===== src/rtl/pipe_pkg.sv =====
// pipe_pkg: shared pipeline constants and the control struct that stages pack into their payload.
//   RD_W_DEF    default destination register index width
//   X0          index of the hard-wired zero register, also the reset value of rd
//   pipe_ctrl_t per-instruction control bits (reg_write, mem_to_reg, mem_read, mem_write)
package pipe_pkg;
    localparam int RD_W_DEF = 5;
    localparam logic [RD_W_DEF-1:0] X0 = '0;
    typedef struct packed {
        logic reg_write;
        logic mem_to_reg;
        logic mem_read;
        logic mem_write;
    } pipe_ctrl_t;
endpackage


===== src/rtl/pipe_stage_reg_if.sv =====
// pipe_stage_reg_if: valid/ready handshake carrying a payload word and destination register index.
//   valid  entry valid (producer -> consumer)
//   ready  consumer accepts (consumer -> producer)
//   data   payload, DATA_W bits
//   rd     destination register index, RD_W bits
//   master modport drives valid/data/rd; slave modport drives ready.
interface pipe_stage_reg_if
    import pipe_pkg::*;
#(
    parameter int DATA_W = 64,
    parameter int RD_W   = RD_W_DEF
);
    logic              valid;
    logic              ready;
    logic [DATA_W-1:0] data;
    logic [RD_W-1:0]   rd;
    modport master (output valid, data, rd, input ready);
    modport slave  (input valid, data, rd, output ready);
endinterface


===== src/rtl/pipe_skid_slot.sv =====
// pipe_skid_slot: one payload+rd register with a valid bit, used as the overflow entry of a stage.
//   clk_i, rst_i   clock, asynchronous active-high reset
//   clear          drop the held entry (highest priority)
//   load           capture data/rd and mark valid
//   unload         entry has moved on, mark empty
//   data, rd       entry to capture
//   valid, data_q, rd_q  held entry
module pipe_skid_slot
    import pipe_pkg::*;
#(
    parameter int DATA_W = 64,
    parameter int RD_W   = RD_W_DEF
) (
    input  logic              clk_i,
    input  logic              rst_i,
    input  logic              clear,
    input  logic              load,
    input  logic              unload,
    input  logic [DATA_W-1:0] data,
    input  logic [RD_W-1:0]   rd,
    output logic              valid,
    output logic [DATA_W-1:0] data_q,
    output logic [RD_W-1:0]   rd_q
);
    always_ff @(posedge clk_i or posedge rst_i) begin
        if (rst_i) begin
            valid  <= 1'b0;
            data_q <= '0;
            rd_q   <= RD_W'(X0);
        end else begin
            if (clear) valid <= 1'b0;
            else if (load) valid <= 1'b1;
            else if (unload) valid <= 1'b0;
            if (load) begin
                data_q <= data;
                rd_q   <= rd;
            end
        end
    end
endmodule


===== src/rtl/pipe_stage_reg.sv =====
// pipe_stage_reg: elastic pipeline register between stages with stall, flush and a stall counter.
//   clk_i        clock, rising edge
//   rst_i        asynchronous active-high reset
//   flush_i      kill held and incoming entries
//   stall_i      hold stage contents
//   up           upstream handshake (slave): valid/data/rd in, ready out
//   dn           downstream handshake (master): valid/data/rd out, ready in
//   stall_cnt_o  saturating count of edges with stall_i or a blocked output
// Build option PIPE_SKID_EN: adds a second entry so ready is registered (no ready_i->ready_o path).
module pipe_stage_reg
    import pipe_pkg::*;
#(
    parameter int DATA_W = 64,
    parameter int RD_W   = RD_W_DEF,
    parameter int CNT_W  = 16
) (
    input  logic                     clk_i,
    input  logic                     rst_i,
    input  logic                     flush_i,
    input  logic                     stall_i,
    pipe_stage_reg_if.slave          up,
    pipe_stage_reg_if.master         dn,
    output logic [CNT_W-1:0]         stall_cnt_o
);
    logic              valid_q;
    logic [DATA_W-1:0] data_q;
    logic [RD_W-1:0]   rd_q;
    logic              accept;
    logic              advance;
    logic              take;
    logic [DATA_W-1:0] src_data;
    logic [RD_W-1:0]   src_rd;

    assign dn.valid = valid_q;
    assign dn.data  = data_q;
    assign dn.rd    = rd_q;
    assign accept   = up.valid & up.ready;
    // main slot may be rewritten this edge: empty or draining, and not stalled
    assign advance  = ~stall_i & (~valid_q | dn.ready);

`ifdef PIPE_SKID_EN
    logic              skid_v;
    logic [DATA_W-1:0] skid_d;
    logic [RD_W-1:0]   skid_r;

    // skid_v is a flop, so ready never depends on dn.ready
    assign up.ready = ~stall_i & ~skid_v;
    // the skid entry is older than anything arriving, so it refills the main slot first
    assign take     = skid_v | accept;
    assign src_data = skid_v ? skid_d : up.data;
    assign src_rd   = skid_v ? skid_r : up.rd;

    pipe_skid_slot #(.DATA_W(DATA_W), .RD_W(RD_W)) u_skid (
        .clk_i  (clk_i),
        .rst_i  (rst_i),
        .clear  (flush_i),
        .load   (accept & ~advance),
        .unload (advance & skid_v),
        .data   (up.data),
        .rd     (up.rd),
        .valid  (skid_v),
        .data_q (skid_d),
        .rd_q   (skid_r)
    );
`else
    assign up.ready = advance;
    assign take     = accept;
    assign src_data = up.data;
    assign src_rd   = up.rd;
`endif

    // data_q/rd_q are left untouched on flush and bubbles; valid_q alone qualifies them
    always_ff @(posedge clk_i or posedge rst_i) begin
        if (rst_i) begin
            valid_q <= 1'b0;
            data_q  <= '0;
            rd_q    <= RD_W'(X0);
        end else if (flush_i) begin
            valid_q <= 1'b0;
        end else if (advance) begin
            valid_q <= take;
            if (take) begin
                data_q <= src_data;
                rd_q   <= src_rd;
            end
        end
    end

    always_ff @(posedge clk_i or posedge rst_i) begin
        if (rst_i) stall_cnt_o <= '0;
        else if ((stall_i | (valid_q & ~dn.ready)) & ~&stall_cnt_o) stall_cnt_o <= stall_cnt_o + CNT_W'(1);
    end
endmodule


===== src/flat_wrapper.sv =====
// flat-port wrapper written by rule: the top's interface ports become plain ports
module pipe_stage_reg_flat import pipe_pkg::*;
#(
    parameter int DATA_W = 64,
    parameter int RD_W   = RD_W_DEF,
    parameter int CNT_W  = 16
)
  (clk_i, rst_i, flush_i, stall_i, stall_cnt_o, up_valid, up_data, up_rd, up_ready, dn_valid, dn_data, dn_rd, dn_ready);
  pipe_stage_reg_if #(.DATA_W(DATA_W), .RD_W(RD_W)) up_i ();
  pipe_stage_reg_if #(.DATA_W(DATA_W), .RD_W(RD_W)) dn_i ();
  input  logic clk_i;
  input  logic rst_i;
  input  logic flush_i;
  input  logic stall_i;
  output logic [CNT_W-1:0] stall_cnt_o;
  input wire logic [$bits(up_i.valid)-1:0] up_valid;
  input wire logic [$bits(up_i.data)-1:0] up_data;
  input wire logic [$bits(up_i.rd)-1:0] up_rd;
  output wire logic [$bits(up_i.ready)-1:0] up_ready;
  output wire logic [$bits(dn_i.valid)-1:0] dn_valid;
  output wire logic [$bits(dn_i.data)-1:0] dn_data;
  output wire logic [$bits(dn_i.rd)-1:0] dn_rd;
  input wire logic [$bits(dn_i.ready)-1:0] dn_ready;
  assign up_i.valid = up_valid;
  assign up_i.data = up_data;
  assign up_i.rd = up_rd;
  assign up_ready = up_i.ready;
  assign dn_valid = dn_i.valid;
  assign dn_data = dn_i.data;
  assign dn_rd = dn_i.rd;
  assign dn_i.ready = dn_ready;
  pipe_stage_reg #(.DATA_W(DATA_W), .RD_W(RD_W), .CNT_W(CNT_W)) u_core (.clk_i(clk_i), .rst_i(rst_i), .flush_i(flush_i), .stall_i(stall_i), .up(up_i), .dn(dn_i), .stall_cnt_o(stall_cnt_o));
endmodule

===== config.mk =====
export PLATFORM = asap7
export DESIGN_NAME = pipe_stage_reg_flat
export DESIGN_NICKNAME = d
export VERILOG_FILES = /design/src/rtl/pipe_pkg.sv /design/src/rtl/pipe_stage_reg_if.sv /design/src/rtl/pipe_skid_slot.sv /design/src/rtl/pipe_stage_reg.sv /design/src/flat_wrapper.sv
export SDC_FILE = /design/constraint.sdc
export NUM_CORES = 1
export LEC_CHECK = 0
export ABC_AREA = 1
export ABC_CLOCK_PERIOD_IN_PS = 550
export BUFFER_PORTS_ARGS = -buffer_cell BUFx2_ASAP7_75t_R
export CAP_MARGIN = 20
export CELL_PAD_IN_SITES_DETAIL_PLACEMENT = 1
export CELL_PAD_IN_SITES_GLOBAL_PLACEMENT = 1
export CORE_MARGIN = 1
export CORE_UTILIZATION = 35
export CORNER = TC
export DETAILED_ROUTE_END_ITERATION = 8
export PLACE_DENSITY = 0.83
export SETUP_SLACK_MARGIN = 2.0
export SYNTH_ARGS = -nofsm -noshare
export SYNTH_HDL_FRONTEND = slang
export SYNTH_SLANG_ARGS = --single-unit

===== constraint.sdc =====
# times in ps, capacitances in fF
create_clock -name clk_i -period 550 [get_ports clk_i]
set_clock_uncertainty 10 [all_clocks]
set_input_delay 110 -clock clk_i [delete_from_list [all_inputs] [get_ports clk_i]]
set_output_delay 110 -clock clk_i [all_outputs]
set_load 0.5 [all_outputs]

Yosys cells after proc, flatten, opt, wreduce, memory -nomap -nowiden
Cells that the tools add are included.
{ "word_totals": {"wordCells": 21, "inputBits": 75, "output_inout_bits": 87, "ff_bits": 86} }
{ "classes": {"n_reduce_logical": 4, "n_addsub": 1, "mux": 2, "bitwise_logic": 10} }
{ "op_table": {"columns": ["operator", "count"], "rows": [
  ["$add A16 B1 Y16 const B", 1],
  ["$reduce_and A16 Y1", 1],
  ["$and A1 B1 Y1", 4],
  ["$not A1 Y1", 4],
  ["$reduce_and A3 Y1", 1],
  ["$mux W1", 2],
  ["$or A1 B1 Y1", 2],
  ["$reduce_bool A2 Y1", 1],
  ["$logic_not A1 Y1", 1]
]} }

Logic depth before layout (Yosys ltp)
Gate-level depths: netlist of the first run.
{ "depth": {"word_depth": 6, "ltp_mapped": 8, "depth_no_buf": 7} }

Worst setup path after synthesis of the first run
No wires, ideal clock.
{ "synth_timing": {"kind": "in2reg", "startpoint": "input port stall_i", "endpoint": "register u_core.data_q[60], in the netlist u_core.dn.data[60]", "n_path_buf": 2, "required_ps": 521.2, "setup_time_ps": 18.8, "cell_stages": 7, "arrival_ps": 258.3, "slack_ps": 262.9, "cell_sequence": "INVx2 > OAI21x1 > INVx4 > AND3x4 > BUFx6f > BUFx3 > AO21x2"} }
{ "synth_between": {"elab_chain_cells": 4} }
{ "synth_rtl": {"columns": ["item", "line_no", "source"], "rows": [
  ["start: declaration", "flat_wrapper.sv:14", "input logic stall_i;"],
  ["$not A1 Y1 *", "pipe_stage_reg.sv:39", "assign advance = ~stall_i & (~valid_q | dn.ready);"],
  ["$and A1 B1 Y1 *", "pipe_stage_reg.sv:39", null],
  ["net up_ready", "flat_wrapper.sv:19", "output wire logic [$bits(up_i.ready)-1:0] up_ready;"],
  ["$and A1 B1 Y1", "pipe_stage_reg.sv:37", "assign accept = up.valid & up.ready;"],
  ["$reduce_and A3 Y1 (no source line) *", null, null],
  ["end signal: assignment", "pipe_stage_reg.sv:83", "data_q <= src_data;"],
  ["end: declaration", "pipe_stage_reg.sv:26", "logic [DATA_W-1:0] data_q;"]
]} }
Mark *: on every way through the listed nets, which the timed path passes. The rest lies on a longest branch.
A chain may end at the register's enable or synchronous reset.

Worst setup path after layout of the first run
{ "layout_timing": {"startpoint": "register u_core.valid_q, in the netlist u_core.dn.valid", "endpoint": "output port up_ready"} }
{ "layout_between": {"elab_chain_cells": 3} }
{ "layout_rtl": {"columns": ["item", "line_no", "source"], "rows": [
  ["start: declaration", "pipe_stage_reg.sv:25", "logic valid_q;"],
  ["start signal: assignment", "pipe_stage_reg.sv:81", "valid_q <= take;"],
  ["$not A1 Y1", "pipe_stage_reg.sv:39", null],
  ["$or A1 B1 Y1", "pipe_stage_reg.sv:39", null],
  ["$and A1 B1 Y1", "pipe_stage_reg.sv:39", null],
  ["end: declaration", "flat_wrapper.sv:19", null]
]} }
Every way passes these cells.

==> results, run 1 <==
- The flow ran to the end, and the final reports show no timing, DRC or antenna violations.
- The die outline area is approximately 240 um2.
- The worst-skew pair later-pin latency is roughly 66 ps.
- At the pin with the least slew margin, the transition time is 217.2 ps.
- The clock sink total is 86.
- The final weighted congestion in routability-driven placement is just under 0.6.
- The count of final hold-check violations came to 0.
- In the post-synthesis netlist, the biggest area contributors are DFFASRHQNx1_ASAP7_75t_R, NOR2x1_ASAP7_75t_R, INVx1_ASAP7_75t_R.
- By instance count, the leading cell after synthesis is INVx1_ASAP7_75t_R.
- The final clock period utilization by the worst path is between 60% and 70%.
- The power share of the combinational group is a little over a third.
- The min-delay analysis places its worst path in the category primary input to register.
- Once the floorplan was initialized, standard cells occupied approximately 35% of the core.
- The die is 15.35 um tall.
- STA classifies the critical path startpoint as a register.
- The top cell type by area accounts for between 50% and 60% of the synthesized area.
- The critical path in this run is classified as register to output port.
- Dividing the detail-routed wire length by the instance count gives ~1.9 um.
- For this block, the via count after detailed routing is ~4500.
- The HPWL after detailed placement is around 1.2 mm.
- The clock period minus final worst setup slack is around 340 ps.
- Internal power comes to ~0.35 mW.
- The number of top-level design ports is around 160.
- The setup TNS after final layout is 0 ps.
- STA puts the critical path data arrival time at ~220 ps.
- Summed over all layers, the routed wires come to approximately 1.5 mm.
- The element type at the critical path end is an output port.
- The number of buffers on the longest clock path is 2.
- The die is around 15 um wide.
- After synthesis, the netlist uses 21 different library cells.
- In the synthesized netlist, the cells that appear most often are INVx1_ASAP7_75t_R, NOR2x1_ASAP7_75t_R, DFFASRHQNx1_ASAP7_75t_R.
- The max-slew headroom at the worst pin is roughly a third.
- After synthesis the cells add up to roughly 62 um2.
- The detail route stage leaves a number of antenna-violating nets equal to 0.
- For this run, the detailed router's first-pass iteration total came to 3.
- The share of power burned in registers is about 45%.
- Synthesis produced a netlist whose cell count is 435.
- The CTS tree is done.
- The largest fanout of any net on the critical path is 5.
- The count of warnings emitted by yosys is 1.
- Of the total power, the share spent switching nets is approximately 36%.
- Input and output buffers added on the ports amount to approximately 160.
- The worst supply voltage drop on vdd is 1.561 mV.
- The filler cells instantiated in the layout total around 1200.
- The depth of the CTS H-tree is 3.
- The DRC violation count after routing is 0.
- Clock-pin slew was measured on the worst setup and hold paths at 28 ps.
- The total global-route track usage is a little under 8%.
- For the worst setup path, the data required time is about 430 ps.
- Of all flip-flops after synthesis, the portion carrying an async set or reset was between 90% and 100%.
- The maximum operating frequency is approximately 2900 MHz.
- Post-CTS repair changed the size of 0 cells.
- The count of endpoints failing setup in the final report is 0.
- The largest total area in the synthesized netlist belongs to DFFASRHQNx1_ASAP7_75t_R.
- The number of placement rows is 49.
- Summed over all layers, the global routing overflow is 0.
- The relative area change from synthesis to final layout is 29.17%.
- Sequential cells were found to cover around 52% of the synthesized design area.
- The number of antenna diodes in the final layout is 0.
- The number of nets in the layout is 754.
- The CTS buffer count is 9.
- The number of maximum-capacitance violations is 0.
- The setup fix buffers added after clock tree synthesis is 0.
- Setup repair after global routing left no endpoint under its margin.
- The routed via count divided by cell count is about 5.7.
- Averaged over all synthesized cells, the footprint is around 0.14 um2.
- The total count of max-transition violations in the final report was 0.
- The total power after layout is around 0.54 mW.
- The part of the power in the clock network is between 20% and 30%.
- The ratio of cells with drive above 1 in the final layout is roughly 36%.
- The core box area is between 150 and 200 um2.
- The first routing iteration left 97 violations.
- The maximum number of pins on one net before global-route repair is 54.
- The first global-routing pass estimated around 2.3 mm of wire.
- For this design the static power due to leakage is 51.10 nW.
- The power dissipated by switching net loads is a little under 0.2 mW.
- Dividing total power by cell area gives a power density of 6762 nW/um2.
- The primary flip-flop cell chosen by synthesis mapping is DFFASRHQNx1_ASAP7_75t_R.
- The number of global-route vias before repair is ~4600.
- The cell at the root of the clock tree is BUFx4_ASAP7_75t_R.
- In this run, post-CTS hold repair placed 0 buffers.
- Cells fill 45.85% of the core in the end.
- The number of synthesized register bits is between 80 and 90.
-- area by class of cell --
class                   instances  area (um2)  area share (%)
flip-flops and latches         86       32.60           40.46
multi-input cells             234       22.95           28.48
repair buffers                165       12.44           15.43
inverters                      97       4.330           5.374
tie cells                      86       3.762           4.668
well taps                      98       2.858           3.546
clock buffers                  10       1.094           1.357
clock inverters                 6      0.5540          0.6875
-- worst max-delay path: stages (launching register included) --
cell,delay [ps]
DFFASRHQNx1_ASAP7_75t_R,73
OAI21x1_ASAP7_75t_R,39
INVx4_ASAP7_75t_R,19
BUFx2_ASAP7_75t_R,23
-- cell families (layout without fill, tap and decap cells) --
kind of cell,Yosys count,count (layout),share of synthesized area (%)
AND/OR/NAND/NOR,133,133,19.77
other,1,86,0.07011
XOR/XNOR,8,8,2.057
AO/OA/AOI/OAI,93,93,14.96
flip-flops,86,86,52.26
buffers and inverters,114,278,10.89
-- final timing paths --
| kind | startpoint | endpoint | slack (ps) | cells past startpoint |
|---|---|---|---|---|
| max | u_core.dn.valid$_DFFE_PP0P_ | up_ready | 210 | 3 |
| min | up_data[40] | u_core.dn.data[40]$_DFFE_PP0P_ | 51 | 2 |
| max reg2reg | u_core.stall_cnt_o[3]$_DFFE_PP0P_ | u_core.stall_cnt_o[14]$_DFFE_PP0P_ | 213 | 7 |
| min reg2reg | u_core.stall_cnt_o[1]$_DFFE_PP0P_ | u_core.stall_cnt_o[1]$_DFFE_PP0P_ | 58 | 1 |
| max in group asynchronous | rst_i | u_core.dn.data[44]$_DFFE_PP0P_ | 329 | 3 |
| min in group asynchronous | rst_i | u_core.stall_cnt_o[8]$_DFFE_PP0P_ | 84 | 2 |
-- sequential cells by signal, summed over array words and instances (netlist names) --
name                cells
u_core.dn.data         64
u_core.stall_cnt_o     16
u_core.dn.rd            5
u_core.dn.valid         1
-- placed cells by master (no fill, tap or decap) --
cell,count
AND3x4_ASAP7_75t_R,1
AND2x2_ASAP7_75t_R,5
NAND3x1_ASAP7_75t_R,2
NOR2x1_ASAP7_75t_R,93
BUFx6f_ASAP7_75t_R,2
OAI21x1_ASAP7_75t_R,9
AO21x1_ASAP7_75t_R,32
NOR2x2_ASAP7_75t_R,3
INVx4_ASAP7_75t_R,3
DFFASRHQNx1_ASAP7_75t_R,86
NAND2x2_ASAP7_75t_R,2
XOR2x2_ASAP7_75t_R,8
AOI21x1_ASAP7_75t_R,12
INVx6_ASAP7_75t_R,2
INVx2_ASAP7_75t_R,3
BUFx10_ASAP7_75t_R,2
TIEHIx1_ASAP7_75t_R,86
NOR3x1_ASAP7_75t_R,2
BUFx4_ASAP7_75t_R,9
BUFx2_ASAP7_75t_R,161
BUFx8_ASAP7_75t_R,1
INVx3_ASAP7_75t_R,2
NAND2x1_ASAP7_75t_R,25
AO21x2_ASAP7_75t_R,40
INVx1_ASAP7_75t_R,93
-- stage by stage --
stage / setup WS, ps / hold slack [ps] / instance area (um2) / instances
global route: 198.3 / 45.67 / 80.58 / 782
CTS: 208.5 / 48.79 / 80.58 / 782
detailed placement: 167.3 / 59.77 / 78.94 / 766
global placement: 173.1 / 57.00 / 78.73 / 765
finish: 210.3 / 50.92 / 80.58 / 782
floorplan: 204.2 / 54.59 / 66.11 / 520
-- routing by layer --
layer	track usage, %	vias to the layer above	wire (um)
M6	0	0	0
M7	0	-	0
M4	4.140	88	181
M5	2.781	0	68
M2	16.22	2404	520
M1	-	1693	-
M3	15.09	296	686
-- power groups by stage --
stage	Clock, mW	Combinational (mW)	Sequential, mW
after detailed placement	0	0.191	0.250
after CTS	0.113	0.192	0.246
after global routing	0.118	0.201	0.248
after global placement	0	0.186	0.249
after floorplan	0	0.128	0.245
final	0.111	0.189	0.245
No activity file was read; power rests on OpenSTA's default activity.
==> run 2: changes to the inputs <==
--- a/config.mk
+++ b/config.mk
@@ -6,7 +6,7 @@
 export NUM_CORES = 1
 export LEC_CHECK = 0
 export ABC_AREA = 1
-export ABC_CLOCK_PERIOD_IN_PS = 550
+export ABC_CLOCK_PERIOD_IN_PS = 315
 export BUFFER_PORTS_ARGS = -buffer_cell BUFx2_ASAP7_75t_R
 export CAP_MARGIN = 20
 export CELL_PAD_IN_SITES_DETAIL_PLACEMENT = 1
==> constraint.sdc (replaced) <==
# times in ps, capacitances in fF
create_clock -name clk_i -period 315 [get_ports clk_i]
set_clock_uncertainty 10 [all_clocks]
set_input_delay 63 -clock clk_i [delete_from_list [all_inputs] [get_ports clk_i]]
set_output_delay 63 -clock clk_i [all_outputs]
set_load 0.5 [all_outputs]
==> run 2 against run 1 <==
Net effect:
- worst setup slack worse by 190 ps
- die area stayed put
- largest power group unchanged
- sequential cell count stayed put
- critical endpoint unchanged
- design area is 0.51% higher
- first-iteration DRC count is 33% higher
- wire length is 1.1% lower
- utilization is 0.23 points higher
- clock-buffer cell count is 3 higher
- global-route usage is 0.12 points lower
- combinational power is 78% higher
==> results, run 2 (synthesis results as in run 1) <==
- Unrepaired setup endpoints after global routing: no (unchanged).
- The worst-skew pair later-pin latency is 64 ps (was 66 ps).
- The number of iterations in the first detailed-routing pass is 2 (was 3).
- The x dimension of the die was 15.35 um (unchanged).
- The kind of critical path is register to output port (unchanged).
- The DRC violation total after the first TritonRoute iteration was 129 (was 97).
- The critical path's slowest cell is DFFASRHQNx1_ASAP7_75t_R (unchanged).
- The routed length on M3 is 662 um (was 686 um).
- The actual transition at the worst max-transition pin is 231.1 ps (was 217.2 ps).
- The power share of the combinational group is 35.3% (was 34.7%).
- The number of top-level design ports is 162 (unchanged).
- The post-placement cell count is 770 (was 766).
- The hold path startpoint is up_data[32] (was up_data[40]).
- The overall routed net length is 1.440 mm (was 1.456 mm).
- The arrival time reported for the critical path endpoint is 225 ps (was 220 ps).
- The setup fix buffers added after clock tree synthesis is 0 (unchanged).
- The power dissipated by switching net loads came to 0.3293 mW (was 0.1960 mW).
- The clock-pin slew on the worst setup and hold paths is 26 ps (was 28 ps).
- Most used cells in the layout excluding fill and tap cells: BUFx2_ASAP7_75t_R, INVx1_ASAP7_75t_R, NOR2x1_ASAP7_75t_R (unchanged).
- The maximum operating frequency is approximately 3400 MHz.
- The worst hold-check path type was primary input to register (unchanged).
- The flip-flop count of the largest register, all copies and words added is 64 (unchanged).
- The largest fanout of any net on the critical path is 5 (unchanged).
- The number of buffers and inverters on the critical path came to 2 (unchanged).
- The vertical die dimension is 15.35 um (unchanged).
- The ratio of cells with drive above 1 in the final layout is 36.05% (was 35.67%).
- The relative area change from synthesis to final layout is 29.82% (was 29.17%).
- The commonest non-fill, non-tap cell in the layout is BUFx2_ASAP7_75t_R (unchanged).
- The clock sink total is 86 (unchanged).
- The hold-critical path endpoint is u_core.dn.data[32]$_DFFE_PP0P_ (was u_core.dn.data[40]$_DFFE_PP0P_).
- The number of buffers on the longest clock path is 2 (unchanged).
- The setup TNS after final layout is 0 ps (unchanged).
- The CTS buffer count is 9 (unchanged).
- The DRC violation count after routing is 0 (unchanged).
- The number of buffer cells added on primary ports is 161 (unchanged).
- The effective utilization at floorplan is 35.50% (unchanged).
- The routed via count divided by cell count is 5.667 (was 5.730).
- The worst supply voltage drop on vdd is 3.466 mV (was 1.561 mV).
- The number of vias in the routed layout was 4454 (was 4481).
- The total global-route track usage came to 7.634% (was 7.759%).
- The routed length on M4 is 213 um (was 181 um).
- The number of maximum-capacitance violations is 0 (unchanged).
- The core box area is 175.7 um2 (unchanged).
- The final weighted congestion in routability-driven placement is 0.5726 (was 0.5916).
- The critical path's top delay family is flip-flops (unchanged).
- Outcome: complete, no violations (unchanged).
- The uppermost signal routing layer after detailed routing is M5 (unchanged).
- The count of endpoints failing setup in the final report is 0 (unchanged).
- The number of cells on the worst hold path is 2 (unchanged).
- The count of final hold-check violations is 0 (unchanged).
- The worst reg2reg path depth is 6 (was 7).
- The number of nets in the layout came to 759 (was 754).
- The element type at the critical path end is an output port (unchanged).
- The switching portion of total power is 34.49% (was 35.96%).
- The sum of overflow across all layers after global routing came to 0 (unchanged).
- The worst reg2reg path endpoint is u_core.dn.data[31]$_DFFE_PP0P_ (was u_core.stall_cnt_o[14]$_DFFE_PP0P_).
- The share of power burned in registers came to 44.6% (was 45.0%).
- The peak per-stage delay on the critical path was 72 ps (was 73 ps).
- The length of routed wiring on M2 is 486 um (was 520 um).
- The wire length of the first global-routing pass was 2.265 mm (was 2.296 mm).
- The HPWL after detailed placement is 1.164 mm (was 1.162 mm).
- The clock period minus final worst setup slack is ~300 ps.
- The final clock period utilization by the worst path is a little over nine tenths.
- The part of the power in the clock network came to 20.1% (was 20.3%).
- The cell at the root of the clock tree is BUFx4_ASAP7_75t_R (unchanged).
- The count of inserted antenna diode cells is 0 (unchanged).
- The number of global-route vias before repair is 4653 (was 4614).
- The depth of the CTS H-tree is 3 (unchanged).
- The count of nets left with antenna violations after detail routing was 0 (unchanged).
- The worst reg-to-reg setup slack is 31 ps (was 213 ps).
- The die outline area is 235.7 um2 (unchanged).
- The number of cells in the finished layout apart from fillers is 786 (was 782).
- CP cell instances: OAI21x1 > INVx4 > BUFx2 (unchanged).
- The areal power density over the cells is 11790 nW/um2 (was 6762 nW/um2).
- The max-slew headroom at the worst pin is 27.78% (was 32.12%).
- The cell-internal power is 0.6254 mW (was 0.3489 mW).
- The CTS tree is done (unchanged).
- The routed length per placed instance is 1.832 um (was 1.862 um).
- The startpoint of the worst register-to-register path is u_core.dn.valid$_DFFE_PP0P_ (was u_core.stall_cnt_o[3]$_DFFE_PP0P_).
- The maximum number of pins on one net before global-route repair is 80 (was 54).
- The total count of max-transition violations in the final report is 0 (unchanged).
- The number of placement rows is 49 (unchanged).
- The required time reported for the critical path endpoint is 242 ps (was 430 ps).
- The element type at the critical path start is a register (unchanged).
- The total leakage power is 51.81 nW (was 51.10 nW).
-- run 2: cell count changes in the layout (fill, tap and decap cells not counted), moves of 2 or more --
cell	delta
BUFx2_ASAP7_75t_R	+3
BUFx3_ASAP7_75t_R	+2
BUFx6f_ASAP7_75t_R	+4
INVx4_ASAP7_75t_R	-2
-- run 2: worst max path at each step --
stage                                      start                            endpoint  cells after the start
3_5_place_dp   u_core.stall_cnt_o[8]$_DFFE_PP0P_   u_core.stall_cnt_o[8]$_DFFE_PP0P_                      7
4_1_cts              u_core.dn.valid$_DFFE_PP0P_                            up_ready                      3
5_1_grt              u_core.dn.valid$_DFFE_PP0P_                            up_ready                      3
2_1_floorplan                              rst_i       u_core.dn.data[0]$_DFFE_PP0P_                      1
3_3_place_gp   u_core.stall_cnt_o[8]$_DFFE_PP0P_  u_core.stall_cnt_o[12]$_DFFE_PP0P_                      7
6_report             u_core.dn.valid$_DFFE_PP0P_                            up_ready                      3
-- run 2: timing repair --
action | 4_1_cts | 5_1_grt
gates resized for setup | 0 | 0
hold endpoints to repair | 7 | 0
hold buffers | 1 | 0
-- run 2: final cells by class --
class	count	area, um2
tie	86	3.762
clock inverter	2	0.1895
clock buffer	13	1.443
timing repair buffer	170	12.86
inverter	97	4.330
sequential	86	32.60
multi-input combinational	234	22.95
fill	1208	94.76
tap	98	2.858
-- run 2: power by group through the flow --
stage / clock network [mW] / registers (mW) / logic (mW)
4_1_cts: 0.197 / 0.426 / 0.342
3_5_place_dp: 0 / 0.433 / 0.341
2_1_floorplan: 0 / 0.428 / 0.224
5_1_grt: 0.207 / 0.431 / 0.359
3_3_place_gp: 0 / 0.431 / 0.334
6_report: 0.192 / 0.425 / 0.337
-- run 2: metrics by stage --
stage	util [%]	power, mW	setup slack, ps	area (um2)	hold slack, ps
after floorplan	-	0.6519	16.25	66.11	54.59
after global placement	45.11	0.7652	37.63	79.29	57.29
after detailed placement	45.11	0.7740	34.96	79.29	61.58
after CTS	46.08	0.9649	14.58	80.99	3.663
after global routing	46.08	0.9965	7.066	80.99	0.4642
final	46.08	0.9548	17.22	80.99	5.593
-- run 2: layer usage --
metal	track usage, %	vias up
M1	-	1702
M6	0	0
M7	0	-
M2	15.47	2364
M5	3.029	0
M4	4.788	95
M3	14.48	293
==> run 3: changes to the inputs <==
--- a/config.mk
+++ b/config.mk
@@ -7,7 +7,7 @@
 export LEC_CHECK = 0
 export ABC_AREA = 1
 export ABC_CLOCK_PERIOD_IN_PS = 315
-export BUFFER_PORTS_ARGS = -buffer_cell BUFx2_ASAP7_75t_R
+export BUFFER_PORTS_ARGS = -buffer_cell BUFx4_ASAP7_75t_R
 export CAP_MARGIN = 20
 export CELL_PAD_IN_SITES_DETAIL_PLACEMENT = 1
 export CELL_PAD_IN_SITES_GLOBAL_PLACEMENT = 1
==> run 3 against run 2 <==
Net effect:
- largest power group unchanged
- first-iteration DRC count down 13%
- combinational power up 13%
- worst setup slack worse by 3.0 ps
- critical endpoint unchanged
- critical path type unchanged
- via count up 0.36%
- clock power up 5%
- die area unchanged
==> results, run 3 (synthesis results as in run 1) <==
- The largest fanout of any net on the critical path is 5 (unchanged).
- The count of endpoints failing setup in the final report is 0 (unchanged).
- The flip-flop count of the largest register, all copies and words added came to 64 (unchanged).
- The uppermost signal routing layer after detailed routing is M5 (unchanged).
- The number of maximum-capacitance violations is 0 (unchanged).
- The number of buffer cells added on primary ports is 161 (unchanged).
- The arrival time reported for the critical path endpoint came to 228 ps (was 225 ps).
- The HPWL after detailed placement came to 1.181 mm (was 1.164 mm).
- The CTS buffer count was 9 (unchanged).
- The routed length per placed instance is 1.872 um (was 1.832 um).
- The number of buffers inserted by hold repair at cts came to 0 (was 1).
- The actual transition at the worst max-transition pin is 96.84 ps (was 231.1 ps).
- The final clock period utilization by the worst path is 95.48% (was 94.53%).
- The number of iterations in the first detailed-routing pass was 2 (unchanged).
- The clock sink total was 86 (unchanged).
- The DRC violation count after routing came to 0 (unchanged).
- The setup TNS after final layout is 0 ps (unchanged).
- The routed via count divided by cell count is 5.687 (was 5.667).
- The final weighted congestion in routability-driven placement was 0.5861 (was 0.5726).
- The routed length on M4 is 195 um (was 213 um).
- The cell at the root of the clock tree is BUFx4_ASAP7_75t_R (unchanged).
- The CTS tree was done (unchanged).
- The effective utilization at floorplan is 35.50% (unchanged).
- The DRC violation total after the first TritonRoute iteration was 112 (was 129).
- The length of routed wiring on M2 is 518 um (was 486 um).
- The overall routed net length is 1.471 mm (was 1.440 mm).
- The count of final hold-check violations was 0 (unchanged).
- The worst reg2reg path endpoint is u_core.stall_cnt_o[11]$_DFFE_PP0P_ (was u_core.dn.data[31]$_DFFE_PP0P_).
- The critical path startpoint is u_core.dn.valid$_DFFE_PP0P_ (unchanged).
- The worst reg2reg path depth came to 7 (was 6).
- The number of global-route vias before repair is 4632 (was 4653).
- The total leakage power is 60.69 nW (was 51.81 nW).
- The count of instances resized after the clock tree is built is 0 (unchanged).
- The number of nets in the layout was 758 (was 759).
- The multi-input logic area is 22.95 um2 (unchanged).
- The required time reported for the critical path endpoint is 242 ps (about the same).
- The routed length on M3 is 674 um (was 662 um).
- The areal power density over the cells is 11730 nW/um2 (was 11790 nW/um2).
- The clock-pin slew on the worst setup and hold paths came to 28 ps (was 26 ps).
- The startpoint of the worst register-to-register path was u_core.stall_cnt_o[3]$_DFFE_PP0P_ (was u_core.dn.valid$_DFFE_PP0P_).
- The relative area change from synthesis to final layout came to 38.05% (was 29.82%).
- The sum of overflow across all layers after global routing came to 0 (unchanged).
- The clock period minus final worst setup slack was 300.7 ps (was 297.8 ps).
- The count of nets left with antenna violations after detail routing came to 0 (unchanged).
- The number of cells in the finished layout apart from fillers came to 786 (unchanged).
- The max-slew headroom at the worst pin was 69.74% (was 27.78%).
- The vertical die dimension came to 15.35 um (unchanged).
- The area taken by flip-flops and latches is 32.60 um2 (unchanged).
- The ratio of cells with drive above 1 in the final layout is 36.05% (unchanged).
- The post-placement cell count is 770 (unchanged).
- The setup fix buffers added after clock tree synthesis is 0 (unchanged).
- The kind of critical path was register to output port (unchanged).
- The total global-route track usage is 7.914% (was 7.634%).
- The worst supply voltage drop on vdd is 2.847 mV (was 3.466 mV).
- The worst hold-check path type is primary input to async pin (was primary input to register).
- The core box area came to 175.7 um2 (unchanged).
- The count of inserted antenna diode cells came to 0 (unchanged).
- Most used cells in the layout excluding fill and tap cells: BUFx4_ASAP7_75t_R, INVx1_ASAP7_75t_R, NOR2x1_ASAP7_75t_R (was BUFx2_ASAP7_75t_R, INVx1_ASAP7_75t_R, NOR2x1_ASAP7_75t_R).
- Unrepaired setup endpoints after global routing: no (unchanged).
- The element type at the critical path start is a register (unchanged).
- The depth of the CTS H-tree is 3 (unchanged).
- The wire length of the first global-routing pass is 2.336 mm (was 2.265 mm).
- The x dimension of the die is 15.35 um (unchanged).
- Outcome: complete, no violations (unchanged).
- The element type at the critical path end is an output port (unchanged).
- The worst-skew pair later-pin latency is 65 ps (was 64 ps).
- The worst reg-to-reg setup slack is 28 ps (was 31 ps).
- The maximum number of pins on one net before global-route repair was 59 (was 80).
- The number of buffers on the longest clock path is 2 (unchanged).
- The commonest non-fill, non-tap cell in the layout is BUFx4_ASAP7_75t_R (was BUFx2_ASAP7_75t_R).
- The number of top-level design ports is 162 (unchanged).
- The die outline area was 235.7 um2 (unchanged).
- The total count of max-transition violations in the final report is 0 (unchanged).
- The number of vias in the routed layout is 4470 (was 4454).
- The number of placement rows came to 49 (unchanged).
- The maximum operating frequency is 3325 MHz (was 3358 MHz).
- The count of filler cells inserted in the layout is 1205 (was 1208).
[run 3: cell types whose count changed in the layout (fill, tap and decap cells not counted), sizes merged]
cell	delta
CKINVDC	+2
BUF	-4
INV	+2
[run 3: critical path, cell delays in order (launching register included)]
cell                     delay [ps]
DFFASRHQNx1_ASAP7_75t_R          71
OAI21x1_ASAP7_75t_R              40
INVx4_ASAP7_75t_R                19
BUFx4_ASAP7_75t_R                31
[run 3: cell type report]
class                      instances  area share (%)
clock buffer                      10           1.270
clock inverter                     6           1.219
inverter                          97           5.028
multi-input combinational        234           26.65
sequential                        86           37.85
tap                               98           3.318
tie                               86           4.368
timing repair buffer             169           20.30
[run 3: worst max-delay path by stage]
stage	end	slack (ps)	cells past startpoint
after floorplan	u_core.dn.data[0]$_DFFE_PP0P_	16	1
after global placement	u_core.dn.data[21]$_DFFE_PP0P_	33	8
after detailed placement	u_core.dn.data[44]$_DFFE_PP0P_	28	7
after CTS	up_ready	12	3
after global routing	up_ready	3	3
final	up_ready	14	3
[run 3: report_power, final]
part | leakage, nW | switching (mW) | internal [mW]
logic | 43.7 | 0.152 | 0.230
clock network | 2.11 | 0.127 | 0.0749
registers | 14.9 | 0.0685 | 0.359
[run 3: routing by layer]
| metal | vias up | track usage (%) |
|---|---|---|
| M7 | - | 0 |
| M6 | 0 | 0 |
| M5 | 0 | 3.029 |
| M4 | 89 | 5.197 |
| M3 | 281 | 15.09 |
| M2 | 2399 | 15.83 |
| M1 | 1701 | - |
[run 3: metrics by stage]
| stage | util [%] | power (mW) | hold slack, ps | setup WS, ps | area [um2] |
|---|---|---|---|---|---|
| global placement | 47.79 | 0.8140 | 56.97 | 33.30 | 83.98 |
| finish | 49.00 | 1.011 | 8.452 | 14.25 | 86.12 |
| detailed placement | 47.79 | 0.8218 | 59.55 | 28.34 | 83.98 |
| global route | 49.00 | 1.054 | 4.255 | 3.018 | 86.12 |
| CTS | 49.00 | 1.021 | 7.524 | 11.54 | 86.12 |
| floorplan | - | 0.6519 | 54.59 | 16.25 | 66.11 |
